==> src/rtl/timer_bus_master.sv <==
// Programs a timer over a simple register bus and services its expirations until periods or stop.
// All bus outputs are registered; each strobe is a single cycle; no backpressure on the bus side.
module timer_bus_master #(
    parameter logic [3:0]  ADDR_CTRL   = 4'h0,
    parameter logic [3:0]  ADDR_LOAD   = 4'h4,
    parameter logic [3:0]  ADDR_STATUS = 4'hC,
    parameter logic [31:0] TIMEOUT     = 32'd1000000
) (
    input  logic        clk,
    input  logic        rst,
    input  logic        start,
    input  logic        stop,
    input  logic [31:0] cfg_load,
    input  logic [15:0] cfg_periods,
    output logic [3:0]  addr,
    output logic        wr_en,
    output logic        rd_en,
    output logic [31:0] wdata,
    input  logic [31:0] rdata,
    input  logic        irq,
    output logic        busy,
    output logic        done,
    output logic [15:0] event_count,
    output logic [31:0] last_status,
    output logic        err
);

    typedef enum logic [3:0] {
        IDLE, WR_LOAD, WR_CTRL, WAIT_IRQ, RD_STAT,
        RD_CAP, WR_CLR, SETTLE, WR_DIS, DONE
    } state_t;

    state_t      state;
    logic [31:0] load_q;
    logic [15:0] periods_q;
    logic [31:0] tcnt;
    logic        stop_pend;

    // Strobes are loaded on the edge entering a state so they line up with that state.
    always_ff @(posedge clk or posedge rst) begin
        if (rst) begin
            state       <= IDLE;
            addr        <= 4'h0;
            wr_en       <= 1'b0;
            rd_en       <= 1'b0;
            wdata       <= 32'h0;
            busy        <= 1'b0;
            done        <= 1'b0;
            event_count <= 16'h0;
            last_status <= 32'h0;
            err         <= 1'b0;
            load_q      <= 32'h0;
            periods_q   <= 16'h0;
            tcnt        <= 32'h0;
            stop_pend   <= 1'b0;
        end else begin
            wr_en <= 1'b0;
            rd_en <= 1'b0;
            addr  <= 4'h0;
            wdata <= 32'h0;
            done  <= 1'b0;
            if (state != IDLE && stop)
                stop_pend <= 1'b1;

            case (state)
                IDLE: begin
                    if (start) begin
                        load_q      <= cfg_load;
                        periods_q   <= cfg_periods;
                        event_count <= 16'h0;
                        err         <= 1'b0;
                        stop_pend   <= 1'b0;
                        busy        <= 1'b1;
                        state       <= WR_LOAD;
                        wr_en       <= 1'b1;
                        addr        <= ADDR_LOAD;
                        wdata       <= cfg_load;
                    end
                end
                WR_LOAD: begin
                    state <= WR_CTRL;
                    wr_en <= 1'b1;
                    addr  <= ADDR_CTRL;
                    wdata <= 32'h3;
                end
                WR_CTRL: begin
                    state <= WAIT_IRQ;
                    tcnt  <= 32'h0;
                end
                WAIT_IRQ: begin
                    if (irq) begin
                        state <= RD_STAT;
                        rd_en <= 1'b1;
                        addr  <= ADDR_STATUS;
                    end else if (stop_pend || stop) begin
                        state <= WR_DIS;
                        wr_en <= 1'b1;
                        addr  <= ADDR_CTRL;
                    end else if (TIMEOUT != 32'd0 && tcnt == TIMEOUT - 32'd1) begin
                        err   <= 1'b1;
                        state <= WR_DIS;
                        wr_en <= 1'b1;
                        addr  <= ADDR_CTRL;
                    end else begin
                        tcnt <= tcnt + 32'd1;
                    end
                end
                RD_STAT: state <= RD_CAP;
                RD_CAP: begin
                    last_status <= rdata;
                    if (rdata[0]) begin
                        state <= WR_CLR;
                        wr_en <= 1'b1;
                        addr  <= ADDR_STATUS;
                        wdata <= 32'h1;
                    end else begin
                        // Interrupt without a pending flag: flag it, leave STATUS alone.
                        err   <= 1'b1;
                        state <= SETTLE;
                    end
                end
                WR_CLR: begin
                    if (event_count != 16'hFFFF)
                        event_count <= event_count + 16'd1;
                    state <= SETTLE;
                end
                SETTLE: begin
                    if (stop_pend || (periods_q != 16'h0 && event_count == periods_q)) begin
                        state <= WR_DIS;
                        wr_en <= 1'b1;
                        addr  <= ADDR_CTRL;
                    end else begin
                        state <= WAIT_IRQ;
                        tcnt  <= 32'h0;
                    end
                end
                WR_DIS: begin
                    state <= DONE;
                    done  <= 1'b1;
                end
                DONE: begin
                    state     <= IDLE;
                    busy      <= 1'b0;
                    stop_pend <= 1'b0;
                end
                default: begin
                    state <= IDLE;
                    busy  <= 1'b0;
                end
            endcase
        end
    end

endmodule

==> config.mk <==
export PLATFORM = ihp-sg13g2
export DESIGN_NAME = timer_bus_master
export DESIGN_NICKNAME = d
export VERILOG_FILES = /design/src/rtl/timer_bus_master.sv
export SDC_FILE = /design/constraint.sdc
export NUM_CORES = 1
export LEC_CHECK = 0
export BUFFER_PORTS_ARGS = -buffer_cell sg13g2_buf_2
export CAP_MARGIN = 5
export CORE_UTILIZATION = 54
export CTS_CLUSTER_DIAMETER = 50
export DETAILED_ROUTE_END_ITERATION = 10
export PLACE_DENSITY = 0.82
export SLEW_MARGIN = 30
export SYNTH_ARGS = -nofsm -noshare
export SYNTH_HDL_FRONTEND = slang
export SYNTH_SLANG_ARGS = --single-unit
==> constraint.sdc <==
create_clock -name clk -period 3.8 [get_ports clk]
set_input_delay 0.95 -clock clk [delete_from_list [all_inputs] [get_ports clk]]
set_output_delay 0.95 -clock clk [all_outputs]
set_load 0.1 [all_outputs]
### After elaboration in Yosys (flattened, before gate mapping)

Cells that the tools add are included.

* register bits: 142
* output and inout bits: 89

* multiplexer cells: 43
* $add $sub $neg: 2
* bitwise gates (word level): 1
* equal/unequal tests: 21
* reduce and logical (&&, ||, !) cells: 17

Operators by type and width (count)
* case mux 32 bit (3 select lines): 2
* 2-to-1 mux 32 bit: 5
* case mux 4 bit (9 select lines): 1
* adder 32 x 1 -> 32 bit, second input constant: 1
* equality test 32 x 20 -> 1 bit, second input constant: 1
* 2-to-1 mux 16 bit: 2
* case mux 16 bit (2 select lines): 1
* 2-to-1 mux 4 bit: 7
* 2-to-1 mux 1 bit: 19
* adder 16 x 1 -> 16 bit, second input constant: 1
* equality test 16 bit: 1
* equality test 4 x 3 -> 1 bit, second input constant: 4
* inequality test 16 bit, second input constant: 1
* inequality test 2 bit, second input constant: 8
* nonzero test 16 bit: 1
* case mux 4 bit (3 select lines): 1
* equality test 4 x 2 -> 1 bit, second input constant: 2
* equality test 4 bit, second input constant: 2
* OR reduction 8 bit: 1
* AND reduction 2 bit: 3
* AND reduction 6 bit: 1
* nonzero test 3 bit: 2
* case mux 1 bit (5 select lines): 1
* AND reduction 5 bit: 1
* other kinds (12): 15

### Longest topological paths before layout

Gate-level depths: netlist (run 1).

* word-level depth: 5
* depth in mapped cells: 10
* depth with buffers taken out: 6

### Least setup slack after synthesis (run 1)

OpenSTA, ideal clock, no wires.

* path kind: input to register
* start point: input port stop
* end point: register tcnt[31]
* arrival: 1.766 ns
* path slack: 1.915 ns
* stages: 8
* buffers on the path: 2
* cell sequence: nor2_1 -> nand2b_1 -> nor4_1 -> a22oi_1 -> buf_8 -> and2_1 -> buf_2 -> a21o_1

* cells in the longest elaborated chain, start to end: 3

Ends and longest elaborated chain
* start: declaration: line 12 `input logic stop,`
* logical OR 1 bit: line 95 `end else if (stop_pend || stop) begin`
* inequality test 2 bit (no line)
* AND reduction 5 bit (no line)
* end signal: assignment: line 105 `tcnt <= tcnt + 32'd1;`
* end: declaration: line 36 `logic [31:0] tcnt;`

Every way passes these cells.
A chain may end at the register's enable or synchronous reset.

### Final worst setup path (run 1)

* start point: register state[1]
* end point: register tcnt[21]

* cells in the longest elaborated chain, start to end: 3

Ends and longest elaborated chain
* start: declaration: line 33 `state_t state;`
* start signal: assignment: line 42 `state <= IDLE;`
* start signal: assignment: line 74 `state <= WR_LOAD;`
* start signal: assignment: line 81 `state <= WR_CTRL;`
* equality test 4 x 3 -> 1 bit or equality test 4 x 2 -> 1 bit (tied branches): line 65 `case (state)`
* inequality test 2 bit (no line) or nonzero test 3 bit (tied branches)
* AND reduction 5 bit (no line)

Several ways; a longest one is shown, not always the timed one.

==> impl_metrics.ini, run 1 <==
[cts]
cts_max_path_buffers = 3
cts_sinks = 140
cts_root_buf = buf_8
cts_max_level = 5
tritoncts = done
postCtsSetupBuffers = 0
ctsHoldBuffers = 0
clock_latency_ns = 0.37
cts-resized-gates = 0
numCtsBuffers = 49
clkSlewWorstSetupHoldPaths_ns = 0.03

[floorplan]
start_util_pct = 55.3
top_level_ports = 174
taps = 0
core_um2 = 22100
rows = 39
die_w_um = 185
die_h_um = 185
dieArea_um2 = 34300

[hold_path]
worstHoldPathCells = 2
hold_path_class = reg2reg
min-delay-start = busy
whs_endpoint = busy

[yosys]
synth_cell_types = 36
synth_ff_type = dfrbpq_1
syn_area_um2 = 12200
yosysTopAreaCell = dfrbpq_1
synth_commonest_cells = dfrbpq_1 (140), mux2_1 (49), nand3_1 (46)
synthTopCellsByArea = dfrbpq_1 (56%), mux2_1 (7.3%), nand3_1 (3.4%)
synth_top_area_share_pct = 56.2
ys_warn_count = 1
yosysMostFrequentCell = dfrbpq_1
ys_ff_latch = 140
syn_inst = 631
synth-seq-area-share_pct = 56.2
syn_area_per_cell_um2 = 19.3

[finish]
antenna_cells = 0
utilization_pct = 68.6
syn_to_final_growth_pct = 24.1
stdcell_count = 872
num-fill-cells = 986
fin_area_um2 = 15100
drive_gt1_share_pct = 26.4
finalNetCount = 947

[timing]
report.final.hold_viol_count = 0
fmaxAchievable_ghz = 0.486
finalSetupTns_ns = 0
drv_fanout = 1
worst_clock_skew_ns = 0.00633
setup_viol = 0
fin_crit_ns = 2.06
max_slew_margin_pct = 86.4
drv_slew = 0
fin_ws_ns = 1.74
rsz0062_at_grt = no
hold_ws_ns = 0.309
finalCritPeriodShare_pct = 54.1
worst_slew_pin_slew_ns = 0.342

[run]
max_cap_viol_count = 0

[setup_path]
crit_required_ns = 4.03
reg2reg_slack_ns = 1.74
crit_type = reg2reg
crit_path_start_kind = flip-flop
reg2reg_to = tcnt[21]
r2r-start = state[1]
arrival_ns = 2.28
cp_max_fo = 8
ff2ff_path_depth = 9
end_kind = flip-flop

[place]
placed_area_um2 = 13600
gp_congestion = 0.496
dpl.cell_count = 811
io_buffers = 171
place_ws_ns = 1.45
detailed_place_hpwl_um = 19900

[routing]
drt-total-wl_um = 26900
ant_nets = 0
vias = 5632
post_drt_wl_per_cell_um = 30.8
vias_per_cell = 6.46
drt_iter0_markers = 323
drcViolationCount = 0
drt_first_pass_iters = 4

[grt]
track_usage_pct = 10.4
grt_max_degree = 17
grt_pass1_wl_um = 41200
grt_pass1_vias = 5769
grt-ovfl-total = 0
antenna_found_initial = 0

[power_and_ir_drop]
p_clk_share_pct = 28.0
p_int_mw = 4.31
powerDensity_nw_per_um2 = 423
irDropWorstVdd_v = 0.00373
sw_frac_of_total_pct = 32.6
power_switching_mw = 2.09
p_leak_nw = 553
combPwrFrac_pct = 29.3
p_total_mw = 6.40
power_frac_seq_pct = 42.6

[run_status]
violations = max-fanout violations
outcome = finished, violations left
per-layer routing:
layer   routed length [um]  track usage [%]
Metal2               13500             26.2
Metal3               12500             16.3
Metal4                 938            0.275
Metal5                   0                0
state kept, by name, indices dropped and copies added (netlist names):
name         flops
addr             2
busy             1
done             1
err              1
event_count     16
last_status     32
periods_q       16
rd_en            1
state            4
stop_pend        1
tcnt            32
wdata           32
wr_en            1
critical path: stages, from the launching register on:
cell,delay [ns]
dfrbpq_1,0.25
nand2_2,0.13
nor3_2,0.30
nor2b_2,0.24
and3_2,0.23
buf_1,0.18
buf_1,0.18
buf_1,0.19
a22oi_1,0.10
o21ai_1,0.11
placed cells by master (no fill, tap or decap), types with 2 or more instances in the layout:
cell type	count
and2_1	41
dfrbpq_1	140
a21oi_1	12
o21ai_1	39
and4_1	9
nand2b_1	11
nand2_1	25
a221oi_1	2
tielo	2
inv_1	45
nor2_1	25
buf_8	33
nor2b_1	5
xnor2_1	3
a22oi_1	22
nand3_1	46
or3_1	3
buf_1	55
nand4_1	22
nor4_2	3
and3_1	5
nand3b_1	7
xor2_1	27
or4_1	3
nor3_1	10
or2_1	8
buf_2	171
nand2_2	3
buf_16	16
mux2_1	49
nor4_1	19
a21o_1	7
worst max path at each step:
stage / cells after the start / start / endpoint
after global placement: 8 / stop / tcnt[22]
after floorplan: 1 / rst / addr[2]
after CTS: 9 / state[1] / tcnt[21]
final: 9 / state[1] / tcnt[21]
after detailed placement: 8 / stop / tcnt[21]
after global routing: 9 / state[1] / tcnt[20]
layout make-up:
class                   count  area [um^2]  area share, %
tie cells                   2         14.5         0.0959
clock buffers              49         1500           9.93
flip-flops and latches    140         6860           45.3
inverters                  33          180           1.19
repair buffers            226         1950           12.9
multi-input cells         410         4570           30.2
clock inverters            12         65.3          0.431
power by group through the flow:
stage                     Clock (mW)  Combinational, mW  Sequential [mW]
after detailed placement           0               1.86             2.73
after global placement             0               1.83             2.72
after CTS                       1.81               1.88             2.72
after floorplan                    0              0.630             3.59
after global routing            1.88               1.96             2.75
final                           1.79               1.88             2.73
cells by family after synthesis:
group / count (synthesis) / share of synthesized area (%)
AND/OR/NAND/NOR: 248 / 19.8
AO/OA/AOI/OAI: 83 / 6.83
buffers and inverters: 80 / 6.29
flip-flops: 140 / 56.2
multiplexers: 49 / 7.29
XOR/XNOR: 30 / 3.57
other: 1 / 0.0595
Note: power is estimated with default switching activity, not from simulation.
==> inputs of run 2 (changes only) <==
==> constraint.sdc (replaced) <==
create_clock -name clk -period 1.9 [get_ports clk]
set_input_delay 0.475 -clock clk [delete_from_list [all_inputs] [get_ports clk]]
set_output_delay 0.475 -clock clk [all_outputs]
set_load 0.1 [all_outputs]
==> impl_metrics.ini, run 2 (synthesized netlist as in run 1, its figures left out) <==
[setup_path]
r2r-start = tcnt[12]
crit_type = reg2reg
reg2reg_to = tcnt[24]
arrival_ns = 1.89
crit_path_start_kind = flip-flop
reg2reg_slack_ns = 0.23
ff2ff_path_depth = 6
end_kind = flip-flop
cp_max_fo = 7
crit_required_ns = 2.13

[cts]
clock_latency_ns = 0.37
cts_root_buf = buf_8
cts_sinks = 140
cts_max_level = 5
tritoncts = done
clkSlewWorstSetupHoldPaths_ns = 0.03
cts_max_path_buffers = 3
cts-resized-gates = 0
numCtsBuffers = 49

[routing]
vias_per_cell = 6.41
drt_first_pass_iters = 5
post_drt_wl_per_cell_um = 30.0
drt-total-wl_um = 26800
wl_metal3_um = 12400
drcViolationCount = 0
drt_iter0_markers = 495
wl_metal4_um = 1130
vias = 5715
metal2_length_um = 13200
ant_nets = 0

[run_status]
violations = max-fanout violations
outcome = finished, violations left

[finish]
layout_common_cells = buf_2 (174), dfrbpq_1 (140), buf_1 (72)
antenna_cells = 0
drive_gt1_share_pct = 26.2
stdcell_count = 892
final_common_cell = buf_2
reg.largest.list = last_status: 32 flops, tcnt: 32 flops, wdata: 32 flops
syn_to_final_growth_pct = 25.4
finalNetCount = 967
fin_area_um2 = 15300

[floorplan]
top_level_ports = 174
rows = 39
taps = 0
dieArea_um2 = 34300
die_h_um = 185
core_um2 = 22100
die_w_um = 185
start_util_pct = 55.3

[grt]
grt_max_degree = 17
grt-ovfl-total = 0
grt_pass1_vias = 5751
grt_pass1_wl_um = 41000
antenna_found_initial = 0
track_usage_pct = 10.4

[place]
placed_area_um2 = 13700
dpl.cell_count = 829
detailed_place_hpwl_um = 20000
gp_congestion = 0.499
io_buffers = 171

[timing]
report.final.hold_viol_count = 0
worst_slew_pin_slew_ns = 0.351
rsz0062_at_grt = no
fin_crit_ns = 1.67
setup_viol = 0
max_slew_margin_pct = 86.0
drv_slew = 0
worst_clock_skew_ns = 0.00838
finalCritPeriodShare_pct = 87.8
finalSetupTns_ns = 0
fmaxAchievable_ghz = 0.599
drv_fanout = 1

[hold_path]
worstHoldPathCells = 2
whs_endpoint = wdata[24]
min-delay-start = cfg_load[24]
hold_path_class = in2reg

[power_and_ir_drop]
p_leak_nw = 550
irDropWorstVdd_v = 0.0120
powerDensity_nw_per_um2 = 836

[run]
max_cap_viol_count = 0
run 2: cell count changes in the layout (fill, tap and decap cells not counted), sizes merged:
cell,previous run,this run
buf,275,295
run 2: routing by layer:
metal,up-vias,GRT usage (%),share of wire (%)
Metal2,2661,25.5,49
Metal4,4,0.367,4.2
Metal5,-,0,0.090
Metal3,216,16.6,46
Metal1,2834,-,-
run 2: per-stage QoR:
step	total power, mW	util (%)	hold slack [ns]	setup WS (ns)
finish	12.8	69.3	0.256	0.231
global route	13.2	69.3	0.217	0.0935
CTS	12.8	69.2	0.233	0.134
detailed placement	9.19	62.1	0.296	0.171
global placement	9.11	62.1	0.287	0.273
floorplan	8.42	-	0.306	0.295
run 2: worst max-delay path by stage:
| stage | start | slack, ns | to | cells past startpoint |
|---|---|---|---|---|
| final | tcnt[12] | 0.23 | tcnt[24] | 6 |
| after floorplan | event_count[13] | 0.29 | tcnt[4] | 8 |
| after detailed placement | event_count[13] | 0.17 | tcnt[9] | 7 |
| after global placement | stop | 0.27 | tcnt[9] | 8 |
| after global routing | tcnt[2] | 0.09 | tcnt[9] | 7 |
| after CTS | event_count[13] | 0.13 | tcnt[9] | 7 |
run 2: worst max-delay path: stages, from the launching register on:
cell and delay [ns]:
dfrbpq_1 0.27, nand4_1 0.27, nor4_2 0.24, and4_1 0.32, nand4_1 0.19, xor2_1 0.14, o21ai_1 0.10
run 2: area by class of cell:
class / count / area [um^2]
Sequential cell: 140 / 6860
Fill cell: 953 / 6780
Multi-Input combinational cell: 410 / 4570
Timing Repair Buffer: 246 / 2100
Clock buffer: 49 / 1500
Inverter: 33 / 185
Clock inverter: 12 / 65.3
Tie cell: 2 / 14.5
run 2: power by group:
| group | internal [mW] | total, mW | switching, mW |
|---|---|---|---|
| Clock | 2.51 | 3.58 | 1.07 |
| Combinational | 1.05 | 3.76 | 2.71 |
| Sequential | 5.08 | 5.45 | 0.366 |
run 2: timing repair:
| item | CTS | global route |
|---|---|---|
| hold buffers | 0 | 0 |
| setup endpoints to repair | 0 | 6 |
| setup buffers | 0 | 2 |
